The PDK used here is IHP SG13G2 with a modified .lib file: the timing, capacitance and power values were changed, while the .lef, .gds and wire RC files are unchanged. All results below are for the modified .lib, and differ from what the original PDK gives.

--- src/rtl/dcm_rst_ctrl_pkg.sv ---
// rtl/dcm_rst_ctrl_pkg.sv - state encodings and sizing helpers for the DCM reset controller
package dcm_rst_ctrl_pkg;

    localparam int STATE_W = 3;

    typedef enum logic [STATE_W-1:0] {
        ST_HOLD      = 3'd0,
        ST_WAIT_LOCK = 3'd1,
        ST_STABLE    = 3'd2,
        ST_RUN       = 3'd3,
        ST_FAIL      = 3'd4
    } state_t;

    // One counter serves every timed state, so it is sized for the longest interval.
    function automatic int cnt_width(input int a, input int b, input int c);
        int m;
        m = a;
        if (b > m) m = b;
        if (c > m) m = c;
        return (m > 1) ? $clog2(m) : 1;
    endfunction

endpackage

--- src/rtl/dcm_rst_ctrl_sync_2ff.sv ---
// rtl/dcm_rst_ctrl_sync_2ff.sv - two-flop synchronizer for a single asynchronous input
module sync_2ff (
    input  logic clk,
    input  logic rst,
    input  logic d,
    output logic q
);

    logic meta;

    always_ff @(posedge clk or posedge rst) begin
        if (rst) begin
            meta <= 1'b0;
            q    <= 1'b0;
        end else begin
            meta <= d;
            q    <= meta;
        end
    end

endmodule

--- src/rtl/dcm_rst_ctrl.sv ---
// rtl/dcm_rst_ctrl.sv - DCM reset pulse, lock watchdog with bounded retries, debounced ready
module dcm_rst_ctrl
    import dcm_rst_ctrl_pkg::*;
#(
    parameter int RST_CYCLES    = 4,
    parameter int LOCK_TIMEOUT  = 2048,
    parameter int STABLE_CYCLES = 64,
    parameter int MAX_RETRIES   = 7,
    localparam int RETRY_W      = $clog2(MAX_RETRIES + 1)
) (
    input  logic               clk11,
    input  logic               rst,
    input  logic               locked,
    output logic               dcm_rst,
    output logic               ready,
    output logic               lock_lost,
    output logic               fail,
    output logic [RETRY_W-1:0] retries
);

    localparam int CNT_W = cnt_width(RST_CYCLES, LOCK_TIMEOUT, STABLE_CYCLES);

    localparam logic [CNT_W-1:0]   RST_LAST     = CNT_W'(RST_CYCLES - 1);
    localparam logic [CNT_W-1:0]   TIMEOUT_LAST = CNT_W'(LOCK_TIMEOUT - 1);
    localparam logic [CNT_W-1:0]   STABLE_LAST  = CNT_W'(STABLE_CYCLES - 1);
    localparam logic [RETRY_W-1:0] RETRY_MAX    = RETRY_W'(MAX_RETRIES);

    logic               locked_s;
    state_t             state_q, state_n;
    logic [CNT_W-1:0]   cnt_q, cnt_n;
    logic [RETRY_W-1:0] retries_n;
    logic               lock_lost_n;

    sync_2ff u_lock_sync (
        .clk (clk11),
        .rst (rst),
        .d   (locked),
        .q   (locked_s)
    );

    always_ff @(posedge clk11 or posedge rst) begin
        if (rst) begin
            state_q   <= ST_HOLD;
            cnt_q     <= '0;
            retries   <= '0;
            dcm_rst   <= 1'b1;
            ready     <= 1'b0;
            lock_lost <= 1'b0;
            fail      <= 1'b0;
        end else begin
            state_q   <= state_n;
            cnt_q     <= cnt_n;
            retries   <= retries_n;
            // Outputs are decoded from the next state so they change on the same edge as the state.
            dcm_rst   <= (state_n == ST_HOLD) || (state_n == ST_FAIL);
            ready     <= (state_n == ST_RUN);
            lock_lost <= lock_lost_n;
            fail      <= (state_n == ST_FAIL);
        end
    end

    always_comb begin
        state_n     = state_q;
        cnt_n       = cnt_q;
        retries_n   = retries;
        lock_lost_n = 1'b0;
        case (state_q)
            ST_HOLD: begin
                if (cnt_q == RST_LAST) begin
                    state_n = ST_WAIT_LOCK;
                    cnt_n   = '0;
                end else begin
                    cnt_n = cnt_q + 1'b1;
                end
            end
            ST_WAIT_LOCK: begin
                // A lock seen on the final timeout cycle still wins over the retry.
                if (locked_s) begin
                    state_n = ST_STABLE;
                    cnt_n   = '0;
                end else if (cnt_q == TIMEOUT_LAST) begin
                    cnt_n = '0;
                    if (retries == RETRY_MAX) begin
                        state_n = ST_FAIL;
                    end else begin
                        retries_n = retries + 1'b1;
                        state_n   = ST_HOLD;
                    end
                end else begin
                    cnt_n = cnt_q + 1'b1;
                end
            end
            ST_STABLE: begin
                if (!locked_s) begin
                    state_n = ST_WAIT_LOCK;
                    cnt_n   = '0;
                end else if (cnt_q == STABLE_LAST) begin
                    state_n   = ST_RUN;
                    cnt_n     = '0;
                    retries_n = '0;
                end else begin
                    cnt_n = cnt_q + 1'b1;
                end
            end
            ST_RUN: begin
                if (!locked_s) begin
                    state_n     = ST_HOLD;
                    cnt_n       = '0;
                    lock_lost_n = 1'b1;
                end
            end
            ST_FAIL: begin
                cnt_n = '0;
            end
            default: begin
                state_n = ST_HOLD;
                cnt_n   = '0;
            end
        endcase
    end

endmodule

--- config.mk ---
export PLATFORM = ihp-sg13g2
export DESIGN_NAME = dcm_rst_ctrl
export DESIGN_NICKNAME = d
export VERILOG_FILES = /design/src/rtl/dcm_rst_ctrl_pkg.sv /design/src/rtl/dcm_rst_ctrl_sync_2ff.sv /design/src/rtl/dcm_rst_ctrl.sv
export SDC_FILE = /design/constraint.sdc
export NUM_CORES = 1
export LEC_CHECK = 0
export ABC_AREA = 1
export ABC_CLOCK_PERIOD_IN_PS = 1200
export BUFFER_PORTS_ARGS = -buffer_cell sg13g2_buf_4
export CAP_MARGIN = 20
export CORE_ASPECT_RATIO = 1.1
export CORE_MARGIN = 24
export CORE_UTILIZATION = 50
export DETAILED_ROUTE_END_ITERATION = 6
export LIB_FILES = /design/modified/sg13g2_stdcell_typ_1p20V_25C.lib
export PLACE_DENSITY_LB_ADDON = 0.15
export SYNTH_ARGS = -nofsm -noshare
export SYNTH_HDL_FRONTEND = slang
export SYNTH_HIERARCHICAL = 1
export SYNTH_SLANG_ARGS = --single-unit
--- constraint.sdc ---
create_clock -name clk11 -period 1.2 [get_ports clk11]
set_input_delay 0.06 -clock clk11 [delete_from_list [all_inputs] [get_ports clk11]]
set_output_delay 0.06 -clock clk11 [all_outputs]
set_load 0.01 [all_outputs]
--- ihp-sg13g2_excerpts/config.mk ---
# From ihp-sg13g2/config.mk (excerpt)
# A value set with ?= is a default, which the design's own settings replace.
export DONT_USE_CELLS += \
sg13g2_lgcp_1 \
sg13g2_sighold \
sg13g2_slgcp_1 \
sg13g2_dfrbp_2
export IO_PLACER_V ?= Metal2
export IO_PLACER_H ?= Metal3
export CORE_MARGIN ?= 17.5
export PLACE_DENSITY ?= 0.65
export MIN_ROUTING_LAYER    ?= Metal2
export MAX_ROUTING_LAYER    ?= Metal5
--- ihp-sg13g2_excerpts/tech.lef ---
# From ihp-sg13g2/lef/sg13g2_tech.lef (excerpt)
LAYER Metal2
  TYPE ROUTING ;
  DIRECTION VERTICAL ;
  PITCH 0.48 ;
  WIDTH 0.20 ;
END Metal2
LAYER Metal3
  TYPE ROUTING ;
  DIRECTION HORIZONTAL ;
  PITCH 0.42 ;
  WIDTH 0.20 ;
END Metal3
LAYER Metal4
  TYPE ROUTING ;
  DIRECTION VERTICAL ;
  PITCH 0.48 ;
  WIDTH 0.20 ;
END Metal4
LAYER Metal5
  TYPE ROUTING ;
  DIRECTION HORIZONTAL ;
  PITCH 0.42 ;
  WIDTH 0.20 ;
END Metal5
# From ihp-sg13g2/lef/sg13g2_stdcell.lef (excerpt)
SITE CoreSite
  CLASS CORE ;
  SIZE 0.48 BY 3.78 ;
END CoreSite
--- ihp-sg13g2_excerpts/setRC.tcl ---
# From ihp-sg13g2/setRC.tcl (excerpt)
# kohm/um and pF/um, for estimates until the routed wires are extracted.
set_layer_rc -layer Metal2 -resistance 2.53519E-03 -capacitance 1.69121E-04
set_layer_rc -layer Metal3 -resistance 1.54329E-03 -capacitance 1.82832E-04
set_layer_rc -layer Metal4 -resistance 6.31424E-04 -capacitance 1.66454E-04
set_layer_rc -layer Metal5 -resistance 6.84051E-04 -capacitance 8.57431E-05
set_wire_rc -signal -resistance 2.07259E-03 -capacitance 1.73072E-04
set_wire_rc -clock -resistance 2.48603E-03 -capacitance 1.44812E-04
--- ihp-sg13g2_excerpts/modified/cells.lib ---
/* modified .lib: these are not the original PDK's values */
/* Excerpt of the modified library that the flow read. Cells: for some kinds of gate, the type with
   the most total area after synthesis of run 1. Some cells of the worst setup path after synthesis
   of run 1 are included. Some of that path's arcs have their delay table, with only the index
   points near the path's slews and loads. The other tables are samples, cut to their first index
   points. Everything else is left out. */
/* /design/modified/sg13g2_stdcell_typ_1p20V_25C.lib (modified) */
library (sg13g2_stdcell_typ_1p20V_25C) {
  delay_model : table_lookup;
  capacitive_load_unit (1,pf);
  leakage_power_unit : "1pW";
  time_unit : "1ns";
  voltage_unit : "1V";
  input_threshold_pct_fall : 50;
  input_threshold_pct_rise : 50;
  nom_voltage : 1.2;
  output_threshold_pct_fall : 50;
  output_threshold_pct_rise : 50;
  slew_lower_threshold_pct_fall : 20;
  slew_lower_threshold_pct_rise : 20;
  slew_upper_threshold_pct_fall : 80;
  slew_upper_threshold_pct_rise : 80;
  power_lut_template (POWER_7x7ds1) {
    variable_1 : input_transition_time;
    variable_2 : total_output_net_capacitance;
  }
  lu_table_template (TIMING_DELAY_7x7ds1) {
    variable_1 : input_net_transition;
    variable_2 : total_output_net_capacitance;
  }
  power_lut_template (passive_POWER_7x1ds1) {
    variable_1 : input_transition_time;
  }
  cell (sg13g2_a21oi_1) {
    area : 9.072;
    cell_leakage_power : 130.504;
    pin (Y) {
      direction : "output";
      function : "!((A1*A2)+B1)";
      max_capacitance : 0.3;
      timing () {
        related_pin : "A1";
        timing_sense : negative_unate;
        timing_type : combinational;
        cell_rise (TIMING_DELAY_7x7ds1) {
          index_1 ("0.0186, 0.0966");
          index_2 ("0.001, 0.0234, 0.039");
          values ( \
            "0.0492557, 0.187638, 0.282173", \
            "0.0762802, 0.22172, 0.3167" \
          );
        }
      }
    }
    pin (A1) {
      direction : "input";
      capacitance : 0.00250155;
    }
    pin (A2) {
      direction : "input";
      capacitance : 0.00253108;
    }
    pin (B1) {
      direction : "input";
      capacitance : 0.00238898;
    }
  }
  cell (sg13g2_dfrbpq_1) {
    area : 48.9888;
    cell_leakage_power : 413.518;
    pin (Q) {
      direction : "output";
      function : "IQ";
      max_capacitance : 0.3;
      timing () {
        related_pin : "CLK";
        timing_sense : non_unate;
        timing_type : rising_edge;
        cell_rise (TIMING_DELAY_7x7ds1) {
          index_1 ("0.0186, 0.0966");
          index_2 ("0.001, 0.0234");
          values ( \
            "0.131302, 0.186107", \
            "0.162862, 0.21815" \
          );
        }
      }
    }
    pin (CLK) {
      direction : "input";
      capacitance : 0.00207726;
      internal_power () {
        rise_power (passive_POWER_7x1ds1) {
          index_1 ("0.0186, 0.0966");
          values ( \
            "0.00817463, 0.00788877" \
          );
        }
      }
    }
    pin (D) {
      direction : "input";
      capacitance : 0.00106471;
    }
    pin (RESET_B) {
      direction : "input";
      capacitance : 0.00381499;
    }
    ff (IQ,IQN) {
      clear : "RESET_B'";
      clocked_on : "CLK";
      next_state : "D";
    }
  }
  cell (sg13g2_inv_1) {
    area : 5.4432;
    cell_leakage_power : 89.4645;
    pin (Y) {
      direction : "output";
      function : "!(A)";
      max_capacitance : 0.3;
      internal_power () {
        related_pin : "A";
        rise_power (POWER_7x7ds1) {
          index_1 ("0.0186, 0.0966");
          index_2 ("0.001, 0.0234, 0.039");
          values ( \
            "0.00122988, 0.00158155, 0.00157671", \
            "0.00122952, 0.00138579, 0.00144788" \
          );
        }
      }
    }
    pin (A) {
      direction : "input";
      capacitance : 0.00223661;
    }
  }
  cell (sg13g2_inv_2) {
    area : 7.2576;
    pin (Y) {
      direction : "output";
      function : "!(A)";
      max_capacitance : 0.6;
      timing () {
        related_pin : "A";
        timing_sense : negative_unate;
        timing_type : combinational;
        cell_rise (TIMING_DELAY_7x7ds1) {
          index_1 ("0.0186, 0.0966");
          index_2 ("0.001, 0.0468");
          values ( \
            "0.0126961, 0.0598545", \
            "0.0239011, 0.0899684" \
          );
        }
      }
    }
    pin (A) {
      direction : "input";
      capacitance : 0.00442641;
    }
  }
  cell (sg13g2_nand2_1) {
    area : 7.2576;
    cell_leakage_power : 76.3709;
    pin (Y) {
      direction : "output";
      function : "!(A*B)";
      max_capacitance : 0.3;
      timing () {
        related_pin : "A";
        timing_sense : negative_unate;
        timing_type : combinational;
        cell_fall (TIMING_DELAY_7x7ds1) {
          index_1 ("0.0186, 0.0966");
          index_2 ("0.001, 0.0234, 0.039");
          values ( \
            "0.0223105, 0.0918651, 0.139033", \
            "0.0391691, 0.122543, 0.170331" \
          );
        }
      }
      internal_power () {
        related_pin : "B";
        rise_power (POWER_7x7ds1) {
          index_1 ("0.0186, 0.0966");
          index_2 ("0.001, 0.0234, 0.039");
          values ( \
            "0.00140025, 0.00150616, 0.00148844", \
            "0.00129074, 0.00140844, 0.00141217" \
          );
        }
      }
    }
    pin (A) {
      direction : "input";
      capacitance : 0.00251076;
    }
    pin (B) {
      direction : "input";
      capacitance : 0.00259096;
    }
  }
  cell (sg13g2_nand2_2) {
    area : 10.8864;
    pin (Y) {
      direction : "output";
      function : "!(A*B)";
      max_capacitance : 0.6;
      timing () {
        related_pin : "A";
        timing_sense : negative_unate;
        timing_type : combinational;
        cell_rise (TIMING_DELAY_7x7ds1) {
          index_1 ("0.0186, 0.0966");
          index_2 ("0.001, 0.0468");
          values ( \
            "0.0151292, 0.0641529", \
            "0.0288392, 0.0957205" \
          );
        }
      }
    }
    pin (A) {
      direction : "input";
      capacitance : 0.00486471;
    }
    pin (B) {
      direction : "input";
      capacitance : 0.00497042;
    }
  }
  cell (sg13g2_nand3_1) {
    area : 9.072;
    pin (Y) {
      direction : "output";
      function : "!(A*B*C)";
      max_capacitance : 0.3;
      timing () {
        related_pin : "A";
        timing_sense : negative_unate;
        timing_type : combinational;
        cell_fall (TIMING_DELAY_7x7ds1) {
          index_1 ("0.0186, 0.0966, 0.174");
          index_2 ("0.001, 0.0234");
          values ( \
            "0.0325079, 0.13338", \
            "0.0513712, 0.16064", \
            "0.0633686, 0.186723" \
          );
        }
      }
      timing () {
        related_pin : "C";
        timing_sense : negative_unate;
        timing_type : combinational;
        cell_fall (TIMING_DELAY_7x7ds1) {
          index_1 ("0.0186, 0.0966");
          index_2 ("0.001, 0.0234");
          values ( \
            "0.0422918, 0.14246", \
            "0.0613407, 0.165585" \
          );
        }
      }
    }
    pin (A) {
      direction : "input";
      capacitance : 0.0025054;
    }
    pin (B) {
      direction : "input";
      capacitance : 0.00261826;
    }
    pin (C) {
      direction : "input";
      capacitance : 0.00259188;
    }
  }
  cell (sg13g2_nor2_1) {
    area : 7.2576;
    cell_leakage_power : 92.0451;
    pin (Y) {
      direction : "output";
      function : "!(A+B)";
      max_capacitance : 0.3;
    }
    pin (A) {
      direction : "input";
      capacitance : 0.00234132;
    }
    pin (B) {
      direction : "input";
      capacitance : 0.00224768;
    }
  }
  cell (sg13g2_nor2_2) {
    area : 10.8864;
    pin (Y) {
      direction : "output";
      function : "!(A+B)";
      max_capacitance : 0.3;
      timing () {
        related_pin : "A";
        timing_sense : negative_unate;
        timing_type : combinational;
        cell_rise (TIMING_DELAY_7x7ds1) {
          index_1 ("0.0186, 0.0966");
          index_2 ("0.001, 0.0234");
          values ( \
            "0.0378188, 0.101955", \
            "0.060219, 0.131422" \
          );
        }
      }
    }
    pin (A) {
      direction : "input";
      capacitance : 0.00446856;
    }
    pin (B) {
      direction : "input";
      capacitance : 0.00431533;
    }
  }
  cell (sg13g2_o21ai_1) {
    area : 9.072;
    cell_leakage_power : 110.177;
    pin (Y) {
      direction : "output";
      function : "!((A1+A2)*B1)";
      max_capacitance : 0.3;
      timing () {
        related_pin : "A1";
        timing_sense : negative_unate;
        timing_type : combinational;
        cell_rise (TIMING_DELAY_7x7ds1) {
          index_1 ("0.0186, 0.0966, 0.174");
          index_2 ("0.001, 0.0234, 0.039");
          values ( \
            "0.0594889, 0.199028, 0.294576", \
            "0.08486, 0.227868, 0.323668", \
            "0.101357, 0.252551, 0.348701" \
          );
        }
      }
    }
    pin (A1) {
      direction : "input";
      capacitance : 0.00357384;
    }
    pin (A2) {
      direction : "input";
      capacitance : 0.00354104;
    }
    pin (B1) {
      direction : "input";
      capacitance : 0.00340221;
    }
  }
  cell (sg13g2_xnor2_1) {
    area : 14.5152;
    cell_leakage_power : 260.988;
    pin (Y) {
      direction : "output";
      function : "!(A^B)";
      max_capacitance : 0.3;
      timing () {
        related_pin : "A";
        timing_sense : non_unate;
        timing_type : combinational;
        cell_rise (TIMING_DELAY_7x7ds1) {
          index_1 ("0.0186, 0.0966, 0.174");
          index_2 ("0.001, 0.0234");
          values ( \
            "0.0592917, 0.203192", \
            "0.0893122, 0.238255", \
            "0.107961, 0.26854" \
          );
        }
      }
    }
    pin (A) {
      direction : "input";
      capacitance : 0.00387904;
    }
    pin (B) {
      direction : "input";
      capacitance : 0.00351093;
    }
  }
}
The following results are with the modified .lib, not the original.
* Use of the excerpt's cells after synthesis of run 1
** Instances and area
- dfrbpq_1 :: number 22, total area 1077.8 µm²
- nand2_1 :: number 47, total area 341.1 µm²
- nand3_1 :: number 23, total area 208.7 µm²
- inv_1 :: number 33, total area 179.6 µm²
- o21ai_1 :: number 7, total area 63.5 µm²
- nor2_1 :: number 8, total area 58.1 µm²
- nand2_2 :: number 3, total area 32.7 µm²
- xnor2_1 :: number 2, total area 29.0 µm²
- a21oi_1 :: number 2, total area 18.1 µm²
- inv_2 :: number 2, total area 14.5 µm²
- nor2_2 :: number 1, total area 10.9 µm²
- other types (8) :: number 14, total area 143.3 µm²
- all cells :: number 164, total area 2177.3 µm²

* Worst setup path after synthesis of run 1, arc by arc
Ideal clock, no wire load.
** Launch
- Kind :: register to register
- Clock arrival at the launching flip-flop :: 0.0000 ns
** Arcs
- dfrbpq_1 :: arc CLK to Q, transitions rise to rise, input slew 0.0000 ns, load 0.0116 pF, arc delay 0.1496 ns
- nand3_1 :: arc C to Y, transitions rise to fall, input slew 0.0486 ns, load 0.0067 pF, arc delay 0.0755 ns
- nor2_2 :: arc A to Y, transitions fall to rise, input slew 0.0602 ns, load 0.0215 pF, arc delay 0.1119 ns
- nand2_2 :: arc A to Y, transitions rise to fall, input slew 0.1050 ns, load 0.0103 pF, arc delay 0.0556 ns
- inv_2 :: arc A to Y, transitions fall to rise, input slew 0.0423 ns, load 0.0063 pF, arc delay 0.0222 ns
- nand3_1 :: arc A to Y, transitions rise to fall, input slew 0.0176 ns, load 0.0122 pF, arc delay 0.0827 ns
- nand2_2 :: arc A to Y, transitions fall to rise, input slew 0.0907 ns, load 0.0076 pF, arc delay 0.0373 ns
- nand2_1 :: arc A to Y, transitions rise to fall, input slew 0.0338 ns, load 0.0025 pF, arc delay 0.0304 ns
- nand2_1 :: arc A to Y, transitions fall to rise, input slew 0.0221 ns, load 0.0011 pF, arc delay 0.0176 ns
** At the end point
- Arrival time :: 0.5827 ns
- Data required time :: 1.1039 ns
- Slack :: 0.5212 ns

The following results are with the modified .lib, not the original.
==> results of run 1 <==
[final cells by class]
type | instances | share of cell area, %
Clock buffer | 7 | 2.47
Inverter | 36 | 8.46
Multi-Input combinational cell | 106 | 36.9
Sequential cell | 22 | 44.5
Timing Repair Buffer | 14 | 7.64
[cells by family after synthesis]
logic type | Yosys count | share of synthesized area [%]
AO/OA/AOI/OAI | 9 | 3.75
AND/OR/NAND/NOR | 94 | 35.3
XOR/XNOR | 3 | 2.00
flip-flops | 22 | 49.5
buffers and inverters | 36 | 9.42
[sequential cells by signal, summed over array words and instances (netlist names)]
signal,count
state_q,2
dcm_rst,1
u_lock_sync/q,1
lock_lost,1
retries,3
ready,1
cnt_q,11
fail,1
u_lock_sync/meta,1
[synth_stat cells]
cell | count | area, um2
a21oi_1 | 2 | 18.1
dfrbpq_1 | 22 | 1080
inv_1 | 33 | 180
inv_2 | 2 | 14.5
inv_4 | 1 | 10.9
nand2_1 | 47 | 341
nand2_2 | 3 | 32.7
nand2b_1 | 4 | 36.3
nand3_1 | 23 | 209
nand3b_1 | 1 | 12.7
nand4_1 | 2 | 21.8
nor2_1 | 8 | 58.1
nor2_2 | 1 | 10.9
nor2b_1 | 2 | 18.1
nor3_1 | 2 | 18.1
nor4_1 | 1 | 10.9
o21ai_1 | 7 | 63.5
xnor2_1 | 2 | 29.0
xor2_1 | 1 | 14.5
[worst min path at each step]
stage | cells after the start | endpoint | from
2_1_floorplan | 0 | u_lock_sync/meta$_DFF_PP0_ | locked
3_3_place_gp | 0 | u_lock_sync/q$_DFF_PP0_ | u_lock_sync/meta$_DFF_PP0_
3_5_place_dp | 0 | u_lock_sync/q$_DFF_PP0_ | u_lock_sync/meta$_DFF_PP0_
4_1_cts | 0 | u_lock_sync/q$_DFF_PP0_ | u_lock_sync/meta$_DFF_PP0_
5_1_grt | 0 | u_lock_sync/q$_DFF_PP0_ | u_lock_sync/meta$_DFF_PP0_
6_report | 0 | u_lock_sync/q$_DFF_PP0_ | u_lock_sync/meta$_DFF_PP0_
[repair_timing]
action                    4_1_cts  5_1_grt
hold buffers                    2        0
hold endpoints to repair        3        0
resized for setup               0        0
[per-stage QoR]
stage	instances	total power, mW
2_1_floorplan	164	1.13
3_3_place_gp	176	1.22
3_5_place_dp	176	1.23
4_1_cts	185	1.43
5_1_grt	185	1.53
6_report	185	1.42
[power by group]
part	switching, mW	total [mW]	internal (mW)
registers	0.0555	0.901	0.845
clock network	0.132	0.205	0.0725
logic	0.202	0.317	0.115
total	0.390	1.42	1.03
[layer usage]
| layer | vias to the layer above | routed length (um) | track usage, % |
|---|---|---|---|
| Metal3 | 24 | 1460 | 6.31 |
| Metal1 | 561 | - | - |
| Metal5 | - | 0 | 0 |
| Metal2 | 437 | 1840 | 10.1 |
| Metal4 | 0 | 110 | 0 |
==> results.tsv, run 1 <==
metric	value	unit
status	finished, final reports clean	
synth-seq-cells	22	
tap_cells	0	
critPathLaunchType	primary input	
yosysUniqueCellTypes	19	
r2r_cells	8	
grt_pass1_wl	5.88	mm
die_area	0.0130	mm2
fin_area	0.00242	mm2
critPathMaxStageDelay	470	ps
place_hpwl	2.69	mm
drc	0	
drv_cap	0	
yosys_warnings	4	
syn_inst	164	
std_cell_rows	17	
place_ws	387	ps
cts_setup_buffers	0	
diodes	0	
start_util	53.9	%
multi_input_area	894	um2
io_pins	10	
syn_avg_cell_area	13.3	um2
gp_congestion	0.487	
register_area	0.00108	mm2
fin_util	59.9	%
rsz0062_at_grt	false	
crit_family	buffers and inverters	
drtIter0Drc	65	
cts-root-buf	buf_2	
finClkSkew	8.79	ps
drt.antenna.violating_nets	0	
critPathKind	primary input to async pin	
hold_viol_final	0	
finalSetupViolations	0	
die_w	111	um
h-tree-depth	2	
end_kind	async pin	
final_nets	188	
first_pass_iters	4	
synth_fp_nets	167	
cts_buffers	5	
arrival	980	ps
cts_buffer_depth	2	
grt_pass1_vias	1054	
cp.required	1300	ps
wl	3.41	mm
worstMarginPinSlew	241	ps
overflow	0	
die_y	117	um
cts.clk_slew.worst_paths	80	ps
period_minus_slack	882	ps
worstSetupPathDepth	4	
slew_headroom	90.4	%
crit_end	cnt_q[0]$_DFFE_PP0P_	
layout_common_cells	nand2_1 (47), inv_1 (33), nand3_1 (23)	
max_freq	1130	MHz
syn_area	0.00218	mm2
grt_max_degree	9	
grt_usage	4.01	%
power.density	587	mW/mm2
antenna_found_initial	0	
syn_to_final_growth	11.2	%
rrSetupSlack	380	ps
crit_fanout	8	
worst_slack	318	ps
crit_chain	dlygate4sd3_1 > buf_4 > inv_1 > buf_1	
maxSlewViolCount	0	
routedWlPerCell	18.4	um
num_vias	1022	
layout-drive-gt1-share	11.4	%
r2r-end	retries[1]$_DFFE_PP0P_	
cts_tree	built	
io_buffers	9	
ir_drop	3.51	mV
cp_slowest_cell	dlygate4sd3_1	
ys_seq_area_share	49.5	%
fin_hold_ws	171	ps
nFillCells	218	
routed_via_density	5.52	
setup-tns-final	0	ps
clock_sink_count	22	
r2r_start	cnt_q[3]$_DFFE_PP0P_	
insertion_delay	260	ps
fin_crit_sh	73.5	%
mostFrequentLayoutCell	nand2_1	
power_leakage	122	nW
crit_start	rst	
cp_num_buf_inv	4	
core	0.00404	mm2
placed_area	0.00233	mm2
hp-class	register to register	
drv_fanout	0	
No activity file was read; power rests on OpenSTA's default activity.
==> run 2: changes to the inputs <==
- ABC_CLOCK_PERIOD_IN_PS: 1200 -> 800
- clock period: 1.2 -> 0.8 ns (I/O delays scaled with it)
The following results are with the modified .lib, not the original.
==> run 2 against run 1 <==
Register-to-register slack got worse by 370 ps. Sequential share of layout area is 2.2 points lower. Sequential power grew 50%. Die area stayed put. Largest cell class unchanged. Clock power is 47% higher. Via count grew 7.4%. First-iteration DRC count increased by 6.2%. Power rose by 54%.
==> results.tsv, run 2 (same netlist as run 1, synthesis figures left out) <==
metric	value	unit	change
status	finished, final reports clean		unchanged
top_regs	cnt_q (11), retries (3), state_q (2)		unchanged
power_leakage	109	nW	was 122 nW
r2r-end	cnt_q[6]$_DFFE_PP0P_		was retries[1]$_DFFE_PP0P_
overflow	0		unchanged
cts.clk_slew.worst_paths	80	ps	about the same
start_util	53.9	%	unchanged
cp_num_buf_inv	1		was 4
end_kind	register		was async pin
critPathKind	register to register		was primary input to async pin
die_w	111	um	unchanged
power.density	853	mW/mm2	was 587 mW/mm2
finalPower	2.20	mW	was 1.42 mW
fin_hold_ws	172	ps	was 171 ps
crit_fanout	6		was 8
place_ws	5.18	ps	was 387 ps
mostFrequentLayoutCell	nand2_1		unchanged
pwr-share-comb	24.6	%	was 22.3%
ir_drop	5.46	mV	was 3.51 mV
rrSetupSlack	8	ps	was 380 ps
drv_cap	0		unchanged
h-tree-depth	2		unchanged
period_minus_slack	792	ps	
antenna_found_initial	0		unchanged
clock_sink_count	22		unchanged
cts_buffers	5		unchanged
core	0.00404	mm2	unchanged
syn_to_final_growth	18.2	%	was 11.2%
grt_max_degree	9		unchanged
finClkSkew	8.69	ps	was 8.79 ps
holdPathEnd	u_lock_sync/q$_DFF_PP0_		unchanged
place_hpwl	2.56	mm	was 2.69 mm
rsz0062_at_grt	true		was false
r2r_cells	8		unchanged
drv_fanout	0		unchanged
num_vias	1098		was 1022
wl	3.58	mm	was 3.41 mm
grt_pass1_vias	1102		was 1054
tap_cells	0		unchanged
nFillCells	227		was 218
grt_usage	4.09	%	was 4.01%
layout_common_cells	nand2_1 (42), inv_1 (32), nand3_1 (23)		was nand2_1 (47), inv_1 (33), nand3_1 (23)
fin_area	0.00257	mm2	was 0.00242 mm2
hp-class	register to register		unchanged
critPathMaxStageDelay	180	ps	was 470 ps
crit_start	cnt_q[2]$_DFFE_PP0P_		was rst
insertion_delay	260	ps	about the same
cp_slowest_cell	dfrbpq_2		was dlygate4sd3_1
drc	0		unchanged
fin_crit_sh	98.9	%	
regMostFlops	cnt_q		unchanged
io_buffers	9		unchanged
final_cells	199		was 185
maxSlewViolCount	0		unchanged
first_pass_iters	4		unchanged
placed_area	0.00235	mm2	was 0.00233 mm2
routedWlPerCell	18.0	um	was 18.4 um
crit_family	simple AND/OR/NAND/NOR gates		was buffers and inverters
r2r_start	cnt_q[2]$_DFFE_PP0P_		was cnt_q[3]$_DFFE_PP0P_
drtIter0Drc	69		was 65
slew_headroom	94.1	%	was 90.4%
swShare	27.7	%	was 27.4%
min_from	u_lock_sync/meta$_DFF_PP0_		unchanged
worstMarginPinSlew	148	ps	was 241 ps
largest_register_ffs	11		unchanged
cts-root-buf	buf_2		unchanged
gp_congestion	0.482		was 0.487
std_cell_rows	17		unchanged
max_freq	1260	MHz	
internal_power	1.59	mW	was 1.03 mW
cts_tree	built		unchanged
die_area	0.0130	mm2	unchanged
grt_pass1_wl	6.03	mm	was 5.88 mm
routed_via_density	5.52		about the same
io_pins	10		unchanged
arrival	970	ps	was 980 ps
cts_buffer_depth	2		unchanged
critPathLaunchType	register		was primary input
crit_chain	nand3_1 > nor2_2 > buf_1 > nand2_1 > nand2_1 > nand2_1 > nand2_2 > nand2_1		was dlygate4sd3_1 > buf_4 > inv_1 > buf_1
place_inst	177		was 176
finalSetupViolations	0		unchanged
power.share.clock	13.8	%	was 14.4%
cp.required	980	ps	was 1300 ps
crit_top_cell	nand2_1		
min_path_cells	0		unchanged
switchingPower	0.608	mW	was 0.390 mW
hold_viol_final	0		unchanged
worst_slack	8.48	ps	was 318 ps
seqPwrFrac	61.6	%	was 63.3%
layout-drive-gt1-share	19.1	%	was 11.4%
final_nets	202		was 188
diodes	0		unchanged
drt.antenna.violating_nets	0		unchanged
die_y	117	um	unchanged
## run 2: power by group through the flow
stage / clock, mW / combinational (mW) / sequential, mW
6_report: 0.302 / 0.541 / 1.35
4_1_cts: 0.318 / 0.496 / 1.35
2_1_floorplan: 0 / 0.338 / 1.35
3_3_place_gp: 0 / 0.476 / 1.36
5_1_grt: 0.373 / 0.634 / 1.36
3_5_place_dp: 0 / 0.483 / 1.37
## run 2: worst max-delay path by stage
stage | slack (ps) | end | cells after the start
2_1_floorplan | 120 | retries[0]$_DFFE_PP0P_ | 8
3_3_place_gp | 50 | retries[0]$_DFFE_PP0P_ | 8
3_5_place_dp | 5 | retries[1]$_DFFE_PP0P_ | 8
4_1_cts | 1 | dcm_rst$_DFF_PP1_ | 7
5_1_grt | -80 | retries[1]$_DFFE_PP0P_ | 8
6_report | 8 | cnt_q[6]$_DFFE_PP0P_ | 8
## run 2: layout make-up
type                       instances  area [um2]  share of cell area (%)
timing repair buffer              28         298                    11.6
multi-input combinational        106         922                    35.8
sequential                        22        1090                    42.3
clock buffer                       7        59.9                    2.33
inverter                          36         207                    8.03
## run 2: worst reg2reg max path, stage by stage, from the launching register on
cell      delay [ps]
dfrbpq_2         180
nand3_1           80
nor2_2           130
buf_1            140
nand2_1           50
nand2_1           40
nand2_1           40
nand2_2           20
nand2_1           20
## run 2: repair_timing
item | CTS | global route
setup buffers | 1 | 12
hold endpoints to repair | 3 | 0
gates resized for setup | 1 | 13
endpoints found under the setup margin | 3 | 14
hold buffers | 2 | 0
pin swaps | 1 | 8
## run 2: per-stage QoR
stage,utilization [%],setup TNS [ps]
2_1_floorplan,-,0
3_3_place_gp,58.1,0
3_5_place_dp,58.1,0
4_1_cts,60.6,0
5_1_grt,63.7,-488
6_report,63.7,0
## run 2: routing by layer
layer	routed length (um)	up-vias	part of all wire, %	GRT usage [%]
Metal5	0	-	0	0
Metal4	102	0	2.8	0
Metal3	1600	25	45	7.11
Metal2	1880	479	52	9.50
Metal1	-	594	-	-
==> run 3: changes to the inputs <==
- PLACE_DENSITY: default -> 0.7
- PLACE_DENSITY_LB_ADDON: 0.15 -> default
The following results are with the modified .lib, not the original.
==> run 3 against run 2 <==
Power up 2.6%. Critical path type unchanged. Largest power group unchanged. Critical path depth did not move. Global-route usage fell by 0.13 points. Final area rose by 1.3%. The flow now finishes with violations (setup timing). Maximum frequency fell by 2.9%. Flip-flop and latch count unchanged. Via count up 1.5%.
==> results.tsv, run 3 (same netlist as run 1, synthesis figures left out) <==
metric	value	unit	change
std_cell_rows	17		unchanged
die_w	111	um	unchanged
core	0.00404	mm2	unchanged
regMostFlops	cnt_q		unchanged
place_hpwl	2.56	mm	about the same
status	finished, violations left		was finished, final reports clean
cts_buffer_depth	2		unchanged
routed_via_density	5.55		was 5.52
cts-root-buf	buf_2		unchanged
finClkSkew	8.23	ps	was 8.69 ps
maxSlewViolCount	0		unchanged
gp_congestion	0.481		was 0.482
cp_num_buf_inv	1		unchanged
layout_common_cells	nand2_1 (40), inv_1 (31), nand3_1 (23)		was nand2_1 (42), inv_1 (32), nand3_1 (23)
setup-tns-final	-40.6	ps	was 0 ps
fin_hold_ws	173	ps	was 172 ps
routedWlPerCell	18.1	um	was 18.0 um
power_leakage	113	nW	was 109 nW
worstSetupPathDepth	8		unchanged
overflow	0		unchanged
cts.clk_slew.worst_paths	80	ps	about the same
first_pass_iters	4		unchanged
cp.required	970	ps	was 980 ps
start_util	53.9	%	unchanged
die_y	117	um	unchanged
diodes	0		unchanged
end_kind	register		unchanged
critPathLaunchType	register		unchanged
crit_family	simple AND/OR/NAND/NOR gates		unchanged
arrival	980	ps	was 970 ps
finalSetupViolations	4		was 0
layout-drive-gt1-share	20.4	%	was 19.1%
hold_viol_final	0		unchanged
worstMarginPinSlew	188	ps	was 148 ps
worst_slack	-15.3	ps	was 8.48 ps
drv_fanout	0		unchanged
top_regs	cnt_q (11), retries (3), state_q (2)		unchanged
h-tree-depth	2		unchanged
drv_cap	0		unchanged
hp-class	register to register		unchanged
num_vias	1115		was 1098
register_area	0.00109	mm2	unchanged
grt_usage	3.97	%	was 4.09%
critPathMaxStageDelay	180	ps	about the same
min_path_cells	0		unchanged
r2r_cells	8		unchanged
wl_metal3	1.63	mm	was 1.60 mm
syn_to_final_growth	19.8	%	was 18.2%
crit_chain	nand3_1 > nor2_2 > nand2_2 > inv_2 > nand3_1 > nand2_2 > nand2_1 > nand2_1		was nand3_1 > nor2_2 > buf_1 > nand2_1 > nand2_1 > nand2_1 > nand2_2 > nand2_1
drc	0		unchanged
dr_wl_metal4	105	um	was 102 um
cts_buffers	5		unchanged
io_buffers	9		unchanged
tap_cells	0		unchanged
wl	3.65	mm	was 3.58 mm
ir_drop	4.01	mV	was 5.46 mV
clock_sink_count	22		unchanged
max_freq	1230	MHz	was 1260 MHz
fin_area	0.00261	mm2	was 0.00257 mm2
grt_max_degree	9		unchanged
drtIter0Drc	102		was 69
grt_pass1_wl	5.84	mm	was 6.03 mm
grt_pass1_vias	1068		was 1102
period_minus_slack	815	ps	was 792 ps
power.density	863	mW/mm2	was 853 mW/mm2
slew_headroom	92.5	%	was 94.1%
crit_fanout	7		was 6
cts_tree	built		unchanged
violations	setup timing		
io_pins	10		unchanged
multi_input_area	929	um2	was 922 um2
nFillCells	204		was 227
final_nets	204		was 202
fin_crit_sh	102	%	was 98.9%
place_ws	-7.51	ps	was 5.18 ps
cp_slowest_cell	dfrbpq_1		was dfrbpq_2
mostFrequentLayoutCell	nand2_1		unchanged
largest_register_ffs	11		unchanged
rsz0062_at_grt	true		unchanged
critPathKind	register to register		unchanged
placed_area	0.00237	mm2	was 0.00235 mm2
die_area	0.0130	mm2	unchanged
antenna_found_initial	0		unchanged
insertion_delay	260	ps	about the same
routedLengthmetal2	1.91	mm	was 1.88 mm
drt.antenna.violating_nets	0		unchanged
-- run 3: cell types whose count changed in the layout (fill, tap and decap cells not counted) --
cell     delta
nand2_2     +2
inv_2       +1
nand2_1     -2
buf_2       -2
buf_4       +2
inv_1       -1
buf_1       +2
-- run 3: path summary, 6_finish.rpt --
path                                       startpoint                          to  slack (ps)
min in group asynchronous                         rst  u_lock_sync/meta$_DFF_PP0_         470
max                              cnt_q[5]$_DFFE_PP0P_      retries[0]$_DFFE_PP0P_         -20
min reg2reg                u_lock_sync/meta$_DFF_PP0_     u_lock_sync/q$_DFF_PP0_         170
min                        u_lock_sync/meta$_DFF_PP0_     u_lock_sync/q$_DFF_PP0_         170
max in group asynchronous                         rst           dcm_rst$_DFF_PP1_          10
max reg2reg                      cnt_q[5]$_DFFE_PP0P_      retries[0]$_DFFE_PP0P_         -20
-- run 3: what timing repair did --
action                                  4_1_cts  5_1_grt
hold endpoints to repair                      3        0
gates resized for setup                       3       14
cloned                                        0        0
setup buffers                                 1       12
hold buffers                                  2        0
pin swaps                                     1       11
endpoints found under the setup margin        4       16
-- run 3: worst register-to-register path, stage delays in order (launching register included) --
cell and delay [ps]:
dfrbpq_1 180, nand3_1 90, nor2_2 130, nand2_2 70, inv_2 20, nand3_1 100
nand2_2 60, nand2_1 40, nand2_1 20
-- run 3: power breakdown --
group | internal, mW | switching (mW)
clock network | 0.109 | 0.199
registers | 1.28 | 0.0687
logic | 0.216 | 0.382
-- run 3: stage by stage --
stage               power [mW]  std cells  util, %
CTS                       2.17        189     61.3
detailed placement        1.87        179     58.7
floorplan                 1.69        164        -
global placement          1.85        179     58.7
global route              2.42        201     64.6
finish                    2.25        201     64.6
-- run 3: metal layers --
layer | up-vias | part of all wire, % | GRT usage (%)
Metal5 | - | 0 | 0
Metal4 | 0 | 2.9 | 0
Metal3 | 22 | 45 | 6.58
Metal2 | 495 | 52 | 9.61
Metal1 | 598 | - | -
-- run 3: area by class of cell --
class                           count  share of cell area (%)
Inverter                           36                    8.00
Sequential cell                    22                    41.7
Clock buffer                        7                    2.29
Timing Repair Buffer               30                    12.4
Multi-Input combinational cell    106                    35.6
